### config.mk
export PLATFORM = asap7
export DESIGN_NAME = conv_loop_sequencer
export DESIGN_NICKNAME = d
export VERILOG_FILES = /design/src/rtl/conv_loop_sequencer.sv
export SDC_FILE = /design/constraint.sdc
export NUM_CORES = 1
export LEC_CHECK = 0
export BUFFER_PORTS_ARGS = -buffer_cell BUFx2_ASAP7_75t_R
export CAP_MARGIN = 20
export CELL_PAD_IN_SITES_DETAIL_PLACEMENT = 1
export CELL_PAD_IN_SITES_GLOBAL_PLACEMENT = 2
export CORE_ASPECT_RATIO = 0.7
export CORE_MARGIN = 1
export CORE_UTILIZATION = 35
export CORNER = TC
export CTS_CLUSTER_DIAMETER = 5
export DETAILED_ROUTE_END_ITERATION = 7
export GPL_ROUTABILITY_DRIVEN = 0
export PLACE_DENSITY_LB_ADDON = 0.1
export SETUP_SLACK_MARGIN = 5.0
export SYNTH_ARGS = -nofsm -noshare
export SYNTH_HDL_FRONTEND = slang
export SYNTH_SLANG_ARGS = --single-unit
### constraint.sdc
# times in ps, capacitances in fF
create_clock -name clk -period 540 [get_ports clk]
set_clock_uncertainty 20 [all_clocks]
set_input_delay 135 -clock clk [delete_from_list [all_inputs] [get_ports clk]]
set_output_delay 135 -clock clk [all_outputs]
set_load 5 [all_outputs]
### src/rtl/conv_loop_sequencer.sv
// Loop-nest sequencer for one conv layer: walks oc/ic/h/w, requests weights per tile, emits tap masks.
// Latency: start -> weight request next cycle; ack -> first beat next cycle; last beat -> layer_done next cycle.
// Backpressure: beats advance only when out_ready is high; indices, outputs and state hold otherwise.
module conv_loop_sequencer #(
  parameter int DIM_W = 16
) (
  input  logic             clk,
  input  logic             rst,
  input  logic             layer_start,
  input  logic [DIM_W-1:0] cfg_w,
  input  logic [DIM_W-1:0] cfg_h,
  input  logic [DIM_W-1:0] cfg_ic,
  input  logic [DIM_W-1:0] cfg_oc,
  input  logic             weight_ack,
  input  logic             out_ready,
  output logic             dataflow_en,
  output logic [8:0]       conv_vld,
  output logic [DIM_W-1:0] w_row,
  output logic [DIM_W-1:0] h_row,
  output logic [DIM_W-1:0] ic_row,
  output logic [DIM_W-1:0] oc_row,
  output logic             weight_req_row,
  output logic             input_loader_req,
  output logic             busy,
  output logic             layer_done
);

  typedef enum logic [1:0] {IDLE, WREQ, RUN, DONE} state_t;

  localparam logic [DIM_W-1:0]        ONE    = {{(DIM_W-1){1'b0}}, 1'b1};
  localparam logic signed [DIM_W:0]   OFF_M1 = '1;
  localparam logic signed [DIM_W:0]   OFF_0  = '0;
  localparam logic signed [DIM_W:0]   OFF_P1 = {{DIM_W{1'b0}}, 1'b1};

  state_t           state_q, state_d;
  logic [DIM_W-1:0] w_q, h_q, ic_q, oc_q;
  logic [DIM_W-1:0] w_d, h_d, ic_d, oc_d;
  logic [DIM_W-1:0] cfg_w_q, cfg_h_q, cfg_ic_q, cfg_oc_q;
  logic             zero_q, zero_d;
  logic             cfg_load;
  logic             cfg_any_zero;
  logic             last_w, last_h, last_ic, last_oc;
  logic [2:0]       row_ok, col_ok;

  // True when idx+off lands inside [0, lim-1]; 17-bit signed so edges never wrap.
  function automatic logic tap_ok(input logic [DIM_W-1:0] idx,
                                  input logic [DIM_W-1:0] lim,
                                  input logic signed [DIM_W:0] off);
    logic signed [DIM_W:0] pos;
    logic signed [DIM_W:0] top;
    pos = $signed({1'b0, idx}) + off;
    top = $signed({1'b0, lim}) - OFF_P1;
    return !pos[DIM_W] && (pos <= top);
  endfunction

  assign cfg_any_zero = (cfg_w == '0) || (cfg_h == '0) || (cfg_ic == '0) || (cfg_oc == '0);
  assign last_w  = (w_q  == cfg_w_q  - ONE);
  assign last_h  = (h_q  == cfg_h_q  - ONE);
  assign last_ic = (ic_q == cfg_ic_q - ONE);
  assign last_oc = (oc_q == cfg_oc_q - ONE);

  assign w_row  = w_q;
  assign h_row  = h_q;
  assign ic_row = ic_q;
  assign oc_row = oc_q;
  assign busy   = (state_q != IDLE);
  assign input_loader_req = dataflow_en & out_ready & (w_q == '0);

  // State, loop indices and the zero-layer delay flag.
  always_ff @(posedge clk) begin
    if (rst) begin
      state_q <= IDLE;
      w_q     <= '0;
      h_q     <= '0;
      ic_q    <= '0;
      oc_q    <= '0;
      zero_q  <= 1'b0;
    end else begin
      state_q <= state_d;
      w_q     <= w_d;
      h_q     <= h_d;
      ic_q    <= ic_d;
      oc_q    <= oc_d;
      zero_q  <= zero_d;
    end
  end

  // Layer dimensions, latched on an accepted start.
  always_ff @(posedge clk) begin
    if (rst) begin
      cfg_w_q  <= '0;
      cfg_h_q  <= '0;
      cfg_ic_q <= '0;
      cfg_oc_q <= '0;
    end else if (cfg_load) begin
      cfg_w_q  <= cfg_w;
      cfg_h_q  <= cfg_h;
      cfg_ic_q <= cfg_ic;
      cfg_oc_q <= cfg_oc;
    end
  end

  // Next-state, index advance and control outputs.
  always_comb begin
    state_d        = state_q;
    w_d            = w_q;
    h_d            = h_q;
    ic_d           = ic_q;
    oc_d           = oc_q;
    zero_d         = zero_q;
    cfg_load       = 1'b0;
    dataflow_en    = 1'b0;
    weight_req_row = 1'b0;
    layer_done     = 1'b0;
    case (state_q)
      IDLE: begin
        if (layer_start) begin
          cfg_load = 1'b1;
          w_d      = '0;
          h_d      = '0;
          ic_d     = '0;
          oc_d     = '0;
          if (cfg_any_zero) begin
            // Empty layer spends one extra cycle in DONE so done lands two cycles after start.
            state_d = DONE;
            zero_d  = 1'b1;
          end else begin
            state_d = WREQ;
          end
        end
      end
      WREQ: begin
        weight_req_row = 1'b1;
        if (weight_ack) state_d = RUN;
      end
      RUN: begin
        dataflow_en = 1'b1;
        if (out_ready) begin
          if (!last_w) begin
            w_d = w_q + ONE;
          end else begin
            w_d = '0;
            if (!last_h) begin
              h_d = h_q + ONE;
            end else begin
              // Tile finished: next (oc, ic) tile needs fresh weights.
              h_d     = '0;
              state_d = WREQ;
              if (!last_ic) begin
                ic_d = ic_q + ONE;
              end else begin
                ic_d = '0;
                if (!last_oc) begin
                  oc_d = oc_q + ONE;
                end else begin
                  oc_d    = '0;
                  state_d = DONE;
                end
              end
            end
          end
        end
      end
      DONE: begin
        if (zero_q) begin
          zero_d = 1'b0;
        end else begin
          layer_done = 1'b1;
          state_d    = IDLE;
        end
      end
      default: state_d = IDLE;
    endcase
  end

  // 3x3 tap mask with zero padding; bit ky*3+kx, bit 0 is top-left.
  always_comb begin
    conv_vld  = '0;
    row_ok[0] = tap_ok(h_q, cfg_h_q, OFF_M1);
    row_ok[1] = tap_ok(h_q, cfg_h_q, OFF_0);
    row_ok[2] = tap_ok(h_q, cfg_h_q, OFF_P1);
    col_ok[0] = tap_ok(w_q, cfg_w_q, OFF_M1);
    col_ok[1] = tap_ok(w_q, cfg_w_q, OFF_0);
    col_ok[2] = tap_ok(w_q, cfg_w_q, OFF_P1);
    for (int ky = 0; ky < 3; ky++) begin
      for (int kx = 0; kx < 3; kx++) begin
        conv_vld[ky*3+kx] = dataflow_en & row_ok[ky] & col_ok[kx];
      end
    end
  end

endmodule

Yosys cells after proc, flatten, opt, wreduce, memory -nomap -nowiden
Index checks and enable logic that the tools add are counted.
Widths: inputs -> output; s select.
{"block": "classes", "n_reduce_logical": 26, "mux": 38, "order_cmp": 6, "add_sub_neg": 14, "n_bitwise": 14, "eq_ne": 15}
{"operator": "$mux 16", "count": 15}
{"operator": "$pmux 16 s2", "count": 4}
{"operator": "$le 17x17->1", "count": 6}
{"operator": "$logic_not 16->1", "count": 5}
{"operator": "$add 16x1->16 const B", "count": 4}
{"operator": "$eq 16x16->1", "count": 4}
{"operator": "$sub 16x1->16 const B", "count": 4}
{"operator": "$add 16x1->17 const B", "count": 2}
{"operator": "$add 17x1->17 const B", "count": 2}
{"operator": "$sub 16x1->17 const B", "count": 2}
{"operator": "$mux 2", "count": 9}
{"operator": "$ne 2x2->1 const B", "count": 8}
{"operator": "$and 1x1->1", "count": 14}
{"operator": "$reduce_and 6->1", "count": 2}
{"operator": "$mux 1", "count": 8}
{"operator": "$pmux 2 s4", "count": 1}
{"operator": "$reduce_and 3->1", "count": 2}
{"operator": "$reduce_bool 2->1", "count": 3}
{"operator": "$reduce_and 5->1", "count": 1}
{"operator": "$eq 2x2->1 const B", "count": 2}
{"operator": "$logic_and 1x1->1", "count": 4}
{"operator": "$logic_not 1->1", "count": 4}
{"operator": "$reduce_and 4->1", "count": 1}
{"operator": "$logic_or 1x1->1", "count": 3}
{"operator": "other kinds (3)", "count": 3}
{"block": "totals", "reg_bits": 131, "in_bits": 69, "wordCells": 123, "output_inout_bits": 78}

Logic depth before layout (Yosys ltp)
Gate-level depths: netlist (run 1).
{"block": "logic_depth", "word_depth": 8, "mapped_depth": 14, "depth_no_buf": 10}

Worst setup path after synthesis (run 1)
OpenSTA, ideal clock, no wires.
{"block": "synth_timing", "path_type": "register to output", "startpoint": "register w_q[4], in the netlist w_row[4]", "endpoint": "output conv_vld[0]", "t_required_ps": 385.0, "t_arrival_ps": 451.2, "stages_incl_launch_ff": 12, "n_path_buf": 1, "path_slack_ps": -66.2, "path_cell_list": "DFFHQNx1 -> BUFx2 -> AND5x1 -> AND5x1 -> XNOR2x2 -> OR2x2 -> MAJx2 -> OA211x2 -> OR4x1 -> OA211x2 -> AO22x1 -> AND3x1"}
{"block": "synth_via", "elab_chain_cells": 4, "elab_cells_between_ends": 5, "classes_between": "add/sub: 1; order compare: 1; bitwise: 1; reduce/logical: 2"}
{"item": "start: declaration", "line": "36", "source": "logic [DIM_W-1:0] w_q, h_q, ic_q, oc_q;"}
{"item": "start signal: assignment", "line": "80", "source": "w_q <= w_d;"}
{"item": "$add 17x1->17 *", "line": "51", "source": "pos = $signed({1'b0, idx}) + off;"}
{"item": "$le 17x17->1 / $logic_not 1->1 (equally long branches)", "line": "53", "source": "return !pos[DIM_W] && (pos <= top);"}
{"item": "$logic_and 1x1->1 *", "line": "53"}
{"item": "$and 1x1->1 *", "line": "187", "source": "conv_vld[ky*3+kx] = dataflow_en & row_ok[ky] & col_ok[kx];"}
{"item": "end: declaration", "line": "17", "source": "output logic [8:0] conv_vld,"}
Mark *: on every way between the ends. The rest lies on a longest branch, timed or not.

Final worst setup path (run 1)
{"block": "layout_timing", "startpoint": "register cfg_w_q[0]", "endpoint": "output conv_vld[0]"}
{"block": "layout_via", "elab_chain_cells": 4}
{"item": "start: declaration", "line": "38", "source": "logic [DIM_W-1:0] cfg_w_q, cfg_h_q, cfg_ic_q, cfg_oc_q;"}
{"item": "start signal: assignment", "line": "96", "source": "cfg_w_q <= cfg_w;"}
{"item": "$sub 16x1->17", "line": "52", "source": "top = $signed({1'b0, lim}) - OFF_P1;"}
{"item": "$le 17x17->1", "line": "53"}
{"item": "$logic_and 1x1->1", "line": "53"}
{"item": "$and 1x1->1", "line": "187"}
No other way between the ends.

==> results of run 1 <==
-- per-stage QoR --
| step | std cells | power [µW] |
|---|---|---|
| detailed placement | 1782 | 1910 |
| finish | 1830 | 2400 |
| global route | 1830 | 2490 |
| CTS | 1826 | 2400 |
| floorplan | 1335 | 1560 |
| global placement | 1782 | 1900 |
-- timing repair --
action,in CTS,in global routing
gates cloned,3,1
setup buffers,12,3
hold endpoints to repair,0,0
pin swaps,43,14
endpoints found under the setup margin,25,44
resized for setup,44,7
-- metal layers --
layer  GRT usage (%)  wire, µm
M2              27.2      2270
M3              18.8      2140
M4              2.47       266
M5              1.95       115
M6                 0         0
M7                 0         0
-- Yosys cell counts, types with 15 or more instances --
library cell	count
OAI21x1	22
OA211x2	82
AND3x1	90
XOR2x2	31
AND2x2	60
AOI21x1	26
MAJx2	15
AND5x1	21
OR4x1	40
NAND3x1	17
XNOR2x2	88
AO21x1	78
DFFHQNx1	131
OR2x2	40
AND4x1	44
OR3x1	54
BUFx2	75
INVx1	114
NAND2x1	112
NOR2x1	26
OA21x2	34
OR5x1	20
-- report_power, final --
group          switching [µW]  internal (µW)  leakage, µW
combinational             718            821        0.172
clock                     150            284       0.0119
sequential               57.3            374       0.0292
total                     925           1480        0.213
-- logic make-up after synthesis --
group	count (synthesis)	synth area share [%]
AND/OR/NAND/NOR	541	32.2
flip-flops	131	23.5
XOR/XNOR	120	11.8
buffers and inverters	203	7.39
AO/OA/AOI/OAI	325	23.9
adder cells (fa/ha/maj)	15	1.21
-- layout make-up --
class	instances	area [µm²]	share of cell area, %
clock inverters	6	0.627	0.306
well taps	166	4.84	2.37
repair buffers	383	33.2	16.2
multi-input cells	1005	116	56.5
flip-flops and latches	131	38.2	18.7
clock buffers	25	7.10	3.47
inverters	114	5.00	2.44
-- sequential cells by signal, summed over array words and instances, names as in the netlist --
| register | cells |
|---|---|
| ic_row | 16 |
| oc_row | 16 |
| h_row | 16 |
| cfg_oc_q | 16 |
| w_row | 16 |
| cfg_w_q | 16 |
| zero_q | 1 |
| state_q | 2 |
| cfg_h_q | 16 |
| cfg_ic_q | 16 |
-- cell usage in the layout, fill, tap and decap left out, drive strengths merged, types with 28 or more instances in the layout --
cell	instances
AO21	81
INV	120
NOR2	28
NAND2	113
AND4	46
DFFHQN	131
BUF	408
XOR2	31
OA211	82
AND3	92
OR2	40
AND2	62
OR3	54
XNOR2	90
OA21	34
OR4	40
-- tightest hold or removal path: stages (launching register included) --
cell	delay, ps
DFFHQNx1	57
AO21x1	20
AOI21x1	10
-- final timing paths --
| check | to | depth (start not counted) | slack (ps) | start |
|---|---|---|---|---|
| worst max register to register | ic_row[13] | 13 | -4 | cfg_w_q[2] |
| worst max-delay path | conv_vld[0] | 11 | -131 | cfg_w_q[0] |
| worst min-delay path | ic_row[15] | 2 | 54 | ic_row[15] |
| worst min register to register | ic_row[15] | 2 | 54 | ic_row[15] |
==> out/metrics.cfg, run 1 <==
[outcome]
status=finished with violations
violations=negative setup slack

[final_layout]
utilization_pct=44.7
post-route-cell-area_um2=205
nNetsFinal=1721
fill_cells=2995
diodes=0
drive_gt1_share_pct=49.6
syn_to_final_growth_pct=25.7

[route]
vias=14000
antenna_left=0
drtPass1Iterations=4
routed_wl_um=4790
wl_per_cell_um=2.62
route.detailed.drc=0
detail_route.vias_per_cell=7.67
drt_iter0_markers=345

[critical_path]
cp_top_family=simple AND/OR/NAND/NOR gates
endpoint_kind=primary output
worstPathArrival_ps=516
slowest_delay_ps=56
worst_path_max_delay_cell=DFFHQNx1
crit_type=reg2out
startpoint_type=flip-flop
crit_required_ps=385
path_cells=AND5x2, AND3x4, XNOR2x2, AND2x4, OA33x2, OA211x2, OR4x1, OA211x2, AO22x2, AND3x4, BUFx6f
path_max_fanout=5
critPathBufInv=1

[floorplanning]
die_x_um=27.8
ios=147
core_um2=458
die_h_um=20.0
fp-row-count=66
start_util_pct=35.5
dieArea_um2=557

[synthesis]
ys_top_cells_by_area=DFFHQNx1 (23%), XNOR2x2 (8.7%), NAND2x1 (6.0%)
synthesis.area_um2=163
ys_ff_latch=131
yosysTopAreaCellShare_pct=23.5
synthFlopType=DFFHQNx1
synth_nets=1404
synth-async-reset-ratio_pct=0
synth_area_per_cell_um2=0.122
ys_warn_count=1
yosysTopAreaCell=DFFHQNx1
yosysSeqAreaShare_pct=23.5
synthCells=1335
synth.distinct_cells=48

[cts]
root_buffer=BUFx8
insertion_delay_ps=81
numCtsBuffers=17
clkTransAtPathRegs_ps=13
holdBufCountCts=0
cts_tree=done
max-clock-path-buffers=2
h-tree-depth=4
clock-sinks=131

[timing]
rsz0062_at_grt=true
period_share_pct=124
worst_slack_ps=-131
max_freq_mhz=1490
setup_viol=10
setup_tns_ps=-1109
worst_pin_slew_ps=207
max_slew_margin_pct=35.3
finalHoldViolCount=0
hold_slack_ps=54.4
finalCriticalPeriod_ps=671
slew_violations=0

[grt]
grt_pass1_vias=13000
grt_max_degree=107
grt_pass1_wl_um=7280
grt_overflow=0
gr-usage-all-layers_pct=10.3

[flow_run]
drv_cap=0

[place]
dpl.hpwl_um=3780
placed_cell_area_um2=193
preCtsSetupSlack_ps=-64.4
portBuffers=146

[worst_hold_path]
hp-class=reg2reg

[power_and_ir_drop]
powerDensity_nw_per_um2=11800
vdd_drop_max_v=0.00348
p_leak_uw=0.213

No activity file was read; power rests on OpenSTA's default activity.
==> run 2: changes to the inputs <==
--- a/config.mk
+++ b/config.mk
@@ -9,7 +9,7 @@
 export CAP_MARGIN = 20
 export CELL_PAD_IN_SITES_DETAIL_PLACEMENT = 1
 export CELL_PAD_IN_SITES_GLOBAL_PLACEMENT = 2
-export CORE_ASPECT_RATIO = 0.7
+export CORE_ASPECT_RATIO = 0.8
 export CORE_MARGIN = 1
 export CORE_UTILIZATION = 35
 export CORNER = TC
@@ -17,7 +17,7 @@
 export DETAILED_ROUTE_END_ITERATION = 7
 export GPL_ROUTABILITY_DRIVEN = 0
 export PLACE_DENSITY_LB_ADDON = 0.1
-export SETUP_SLACK_MARGIN = 5.0
+export SETUP_SLACK_MARGIN = 30.0
 export SYNTH_ARGS = -nofsm -noshare
 export SYNTH_HDL_FRONTEND = slang
 export SYNTH_SLANG_ARGS = --single-unit
==> constraint.sdc (replaced) <==
# times in ps, capacitances in fF
create_clock -name clk -period 610 [get_ports clk]
set_clock_uncertainty 20 [all_clocks]
set_input_delay 152.5 -clock clk [delete_from_list [all_inputs] [get_ports clk]]
set_output_delay 152.5 -clock clk [all_outputs]
set_load 5 [all_outputs]
==> out/metrics.cfg, run 2 (same netlist as run 1, synthesis figures left out) <==
[outcome]
status=finished with violations
violations=negative setup slack

[grt]
grt_max_degree=107  ; unchanged
grt_overflow=0  ; unchanged
grt_pass1_vias=12600  ; -3.0%
grt_pass1_wl_um=6970  ; -4.2%
gr-usage-all-layers_pct=9.97  ; -0.36 points

[power_and_ir_drop]
seq_power_share_pct=19.4  ; +1.5 points
p_comb_share_pct=62.6  ; -1.4 points
p_int_uw=1200  ; -19%
p_clk_share_pct=18.0  ; about the same
switching_share_pct=39.6  ; +1.1 points
p_leak_uw=0.195  ; -8.6%
vdd_drop_max_v=0.00278  ; -20%
powerDensity_nw_per_um2=10300  ; -13%
switchingPower_uw=789  ; -15%

[critical_path]
worstPathArrival_ps=528  ; +12 ps
path_cells=AND5x2, AND3x4, XNOR2x2, OR5x1, AND4x1, OA211x2, OR4x1, OA211x2, OA21x2, AND3x4, BUFx6f
endpoint_kind=primary output
rrSetupSlack_ps=41  ; +45 ps
slowest_delay_ps=56  ; about the same
path_max_fanout=5  ; unchanged
worst_path_max_delay_cell=DFFHQNx1
crit_required_ps=438  ; +52 ps
startpoint_type=flip-flop
r2r_cells=12  ; -1
crit_type=reg2out

[route]
drtPass1Iterations=4  ; unchanged
highest_layer=M5
drt_iter0_markers=224  ; -35%
dr_wl_m4_um=278  ; +4.5%
route.detailed.drc=0  ; unchanged
detail_route.vias_per_cell=7.93  ; +3.4%
drt-m2-wl_um=2060  ; -9.3%
antenna_left=0  ; unchanged
wl_m3_um=2180  ; +1.8%
vias=13500  ; -3.6%
routed_wl_um=4610  ; -3.7%
wl_per_cell_um=2.71  ; +3.4%

[timing]
rsz0062_at_grt=true
setup_viol=9  ; -1
worst_pin_slew_ps=209  ; +1.62 ps
max_freq_mhz=1430
slew_violations=0  ; unchanged
max_slew_margin_pct=34.8  ; -0.51 points
period_share_pct=115
setup_tns_ps=-697  ; +412 ps
finalHoldViolCount=0  ; unchanged
finalCriticalPeriod_ps=700
worst_slack_ps=-90.1  ; +40.7 ps

[floorplanning]
fp-row-count=71  ; +7.6%
die_x_um=26.1  ; -6.0%
dieArea_um2=556  ; -0.16%
die_h_um=21.3  ; +6.2%
core_um2=461  ; +0.57%
start_util_pct=35.3  ; -0.20 points
ios=147  ; unchanged

[cts]
clkTransAtPathRegs_ps=14  ; +2 ps
numCtsBuffers=17  ; unchanged
cts_tree=done
h-tree-depth=4  ; unchanged
insertion_delay_ps=88  ; +7 ps
root_buffer=BUFx8
max-clock-path-buffers=2  ; unchanged
clock-sinks=131  ; unchanged

[final_layout]
syn_to_final_growth_pct=19.3
final_common_cell=BUFx2
post-route-cell-area_um2=194  ; -5.1%
final_cell_mix=BUFx2 (137), DFFHQNx1 (131), BUFx3 (126)
drive_gt1_share_pct=46.6  ; -3.1 points
nNetsFinal=1620  ; -5.9%
diodes=0  ; unchanged
utilization_pct=42.1  ; -2.5 points

[place]
dpl.hpwl_um=3670  ; -3.1%
portBuffers=146  ; unchanged
placed_cell_area_um2=182  ; -5.6%

[flow_run]
drv_cap=0  ; unchanged

[worst_hold_path]
hold_depth=1  ; -1
hp-class=reg2reg

[run 2: cell types whose count changed in the layout (fill, tap and decap cells not counted), sizes merged]
cell / before / now
NOR2: 28 / 27
BUF: 408 / 307
INV: 120 / 123
AND2: 62 / 60
[run 2: power groups by stage]
stage / clock, µW / sequential (µW) / combinational (µW)
after floorplan: 0 / 382 / 992
after global placement: 0 / 394 / 1170
after detailed placement: 0 / 394 / 1180
after CTS: 362 / 387 / 1230
after global routing: 371 / 390 / 1300
final: 358 / 387 / 1250
[run 2: metrics by stage]
step | worst slack [ps] | total power (µW) | hold WS [ps] | std cells
finish | -90.1 | 1990 | 56.4 | 1705
detailed placement | -2.06 | 1570 | 55.6 | 1650
global placement | 2.22 | 1570 | 55.4 | 1650
global route | -102 | 2060 | 60.2 | 1705
floorplan | 4.10 | 1370 | 50.5 | 1335
CTS | -85.8 | 1980 | 56.8 | 1698
[run 2: critical path: cells and delay by family, from the launching register on]
kind	cells	cell delay, ps
AND/OR/NAND/NOR	6	217
XOR/XNOR	1	41
flip-flops	1	56
buffers and inverters	1	19
AO/OA/AOI/OAI	3	102
[run 2: metal layers]
metal | global-route usage, % | vias to the layer above
M1 | - | 5251
M2 | 24.1 | 7651
M3 | 19.6 | 507
M4 | 2.85 | 112
M5 | 1.86 | 0
M6 | 0 | 0
M7 | 0 | -
[run 2: final timing paths]
kind	start	endpoint
hold reg to reg	w_row[14]	w_row[14]
hold / removal	w_row[14]	w_row[14]
setup / recovery	cfg_w_q[3]	conv_vld[1]
setup reg to reg	cfg_w_q[0]	h_row[11]
[run 2: area by class of cell]
cell class              count  area [µm²]
fillers                  2882         267
multi-input cells        1002         115
flip-flops and latches    131        38.2
repair buffers            285        24.2
clock buffers              22        6.34
inverters                 114        5.00
well taps                 142        4.14
clock inverters             9       0.816
[run 2: repair_timing]
| action | 4_1_cts | 5_1_grt |
|---|---|---|
| endpoints found under the setup margin | 9 | 10 |
| cloned | 1 | 0 |
| hold buffers | 0 | 0 |
| setup buffers | 16 | 7 |
| pin swaps | 34 | 17 |
| gates resized for setup | 46 | 9 |
==> run 3: changes to the inputs <==
==> constraint.sdc (replaced) <==
# times in ps, capacitances in fF
create_clock -name clk -period 610 [get_ports clk]
set_clock_uncertainty 20 [all_clocks]
set_input_delay 183 -clock clk [delete_from_list [all_inputs] [get_ports clk]]
set_output_delay 183 -clock clk [all_outputs]
set_load 5 [all_outputs]
==> out/metrics.cfg, run 3 (same netlist as run 1, synthesis figures left out) <==
[critical_path]
path_cells=AND5x2, BUFx6f, NAND3x2, XNOR2x2, OR5x1, AND4x1, OA211x2, OR4x1, OA211x2, OA21x2, AND3x4, BUFx6f
path_max_fanout=6  ; +1
crit_required_ps=407  ; -31 ps
worstPathArrival_ps=525  ; -2 ps
startpoint_type=flip-flop
endpoint_kind=primary output
slowest_delay_ps=55  ; about the same
crit_type=reg2out
worst_path_max_delay_cell=DFFHQNx1

[route]
wl_m3_um=2210  ; +1.1%
vias=13700  ; +1.5%
detail_route.vias_per_cell=7.77  ; -2.0%
dr_wl_m4_um=247  ; -11%
route.detailed.drc=0  ; unchanged
wl_per_cell_um=2.62  ; -3.4%
drtPass1Iterations=4  ; unchanged
drt_iter0_markers=221  ; -1.3%
antenna_left=0  ; unchanged
routed_wl_um=4620  ; about the same
drt-m2-wl_um=2060  ; +0.15%

[place]
dpl.hpwl_um=3660  ; -0.20%
placed_cell_area_um2=188  ; +3.1%
preCtsSetupSlack_ps=-35.7  ; -33.6 ps
portBuffers=146  ; unchanged

[outcome]
violations=negative setup slack
status=finished with violations

[timing]
rsz0062_at_grt=true
slew_violations=0  ; unchanged
finalCriticalPeriod_ps=728  ; +28.2 ps
finalHoldViolCount=0  ; unchanged
worst_slack_ps=-118  ; -28.2 ps
max_freq_mhz=1370  ; -3.9%
period_share_pct=119  ; +4.6 points
setup_tns_ps=-943  ; -246 ps
setup_viol=9  ; unchanged
max_slew_margin_pct=44.7  ; +9.9 points
worst_pin_slew_ps=177  ; -31.7 ps

[worst_hold_path]
hp-class=reg2reg

[final_layout]
final_common_cell=BUFx3
diodes=0  ; unchanged
drive_gt1_share_pct=48.5  ; +1.9 points
syn_to_final_growth_pct=23.0
nNetsFinal=1680  ; +3.7%
final_cell_mix=BUFx3 (176), BUFx2 (138), DFFHQNx1 (131)
utilization_pct=43.5  ; +1.3 points
post-route-cell-area_um2=200  ; +3.2%

[floorplanning]
dieArea_um2=556  ; unchanged
start_util_pct=35.3  ; unchanged
core_um2=461  ; unchanged
die_x_um=26.1  ; unchanged
ios=147  ; unchanged
die_h_um=21.3  ; unchanged
fp-row-count=71  ; unchanged

[power_and_ir_drop]
total_power_uw=2070  ; +3.7%
powerDensity_nw_per_um2=10300  ; +0.53%
p_leak_uw=0.207  ; +6.1%
vdd_drop_max_v=0.00249  ; -11%

[cts]
clkTransAtPathRegs_ps=13  ; about the same
clock-sinks=131  ; unchanged
h-tree-depth=4  ; unchanged
root_buffer=BUFx8
numCtsBuffers=17  ; unchanged
holdBufCountCts=0  ; unchanged
cts_tree=done
max-clock-path-buffers=2  ; unchanged
insertion_delay_ps=86  ; -2 ps

[grt]
grt_pass1_vias=13000  ; +2.6%
grt_pass1_wl_um=7020  ; +0.66%
grt_max_degree=107  ; unchanged
grt_overflow=0  ; unchanged
gr-usage-all-layers_pct=9.97  ; about the same

[flow_run]
drv_cap=0  ; unchanged

[run 3: changes by cell type in the layout (fill, tap and decap cells not counted), sizes merged]
cell  previous run  this run
INV            123       118
BUF            307       372
[run 3: per-stage QoR]
stage	std cells	hold slack, ps
final	1765	48.8
after CTS	1757	50.0
after detailed placement	1711	49.9
after global routing	1765	53.3
after global placement	1711	49.0
after floorplan	1335	50.5
[run 3: routing by layer]
metal	global-route usage (%)	share of wire [%]
M2	24.0	45
M3	19.7	48
M4	2.59	5.4
M5	2.10	2.2
M6	0	0
M7	0	0
[run 3: path summary, 6_finish.rpt]
path              cells after the start          end  startpoint  slack (ps)
hold reg to reg                       1    h_row[14]   h_row[14]          49
setup reg to reg                     13    h_row[11]  cfg_w_q[3]          36
setup / recovery                     12  conv_vld[1]  cfg_w_q[3]        -118
hold / removal                        1    h_row[14]   h_row[14]          49
[run 3: power breakdown]
part	switching, µW	internal (µW)	leakage [µW]
logic	618	695	0.167
registers	51.2	331	0.0291
clock network	126	244	0.0113
[run 3: final cells by class]
type,instances,area [µm²]
clock buffer,27,7.06
clock inverter,4,0.350
fill,2969,260
inverter,114,5.00
multi-input combinational,1002,115
sequential,131,38.2
tap,142,4.14
timing repair buffer,345,30.1
[run 3: critical path: cells and delay by family, from the launching register on]
kind / cells / cell delay [ps]
AOI/OAI and AO/OA: 3 / 101
xor gates and xnor gates: 1 / 43
buffers and inverters: 2 / 46
DFF: 1 / 55
and+or+nand+nor: 6 / 193
[run 3: timing repair]
action	in CTS	in global routing
pin swaps	33	16
gates resized for setup	45	13
setup endpoints to repair	10	19
gates cloned	1	0
setup buffers	14	8
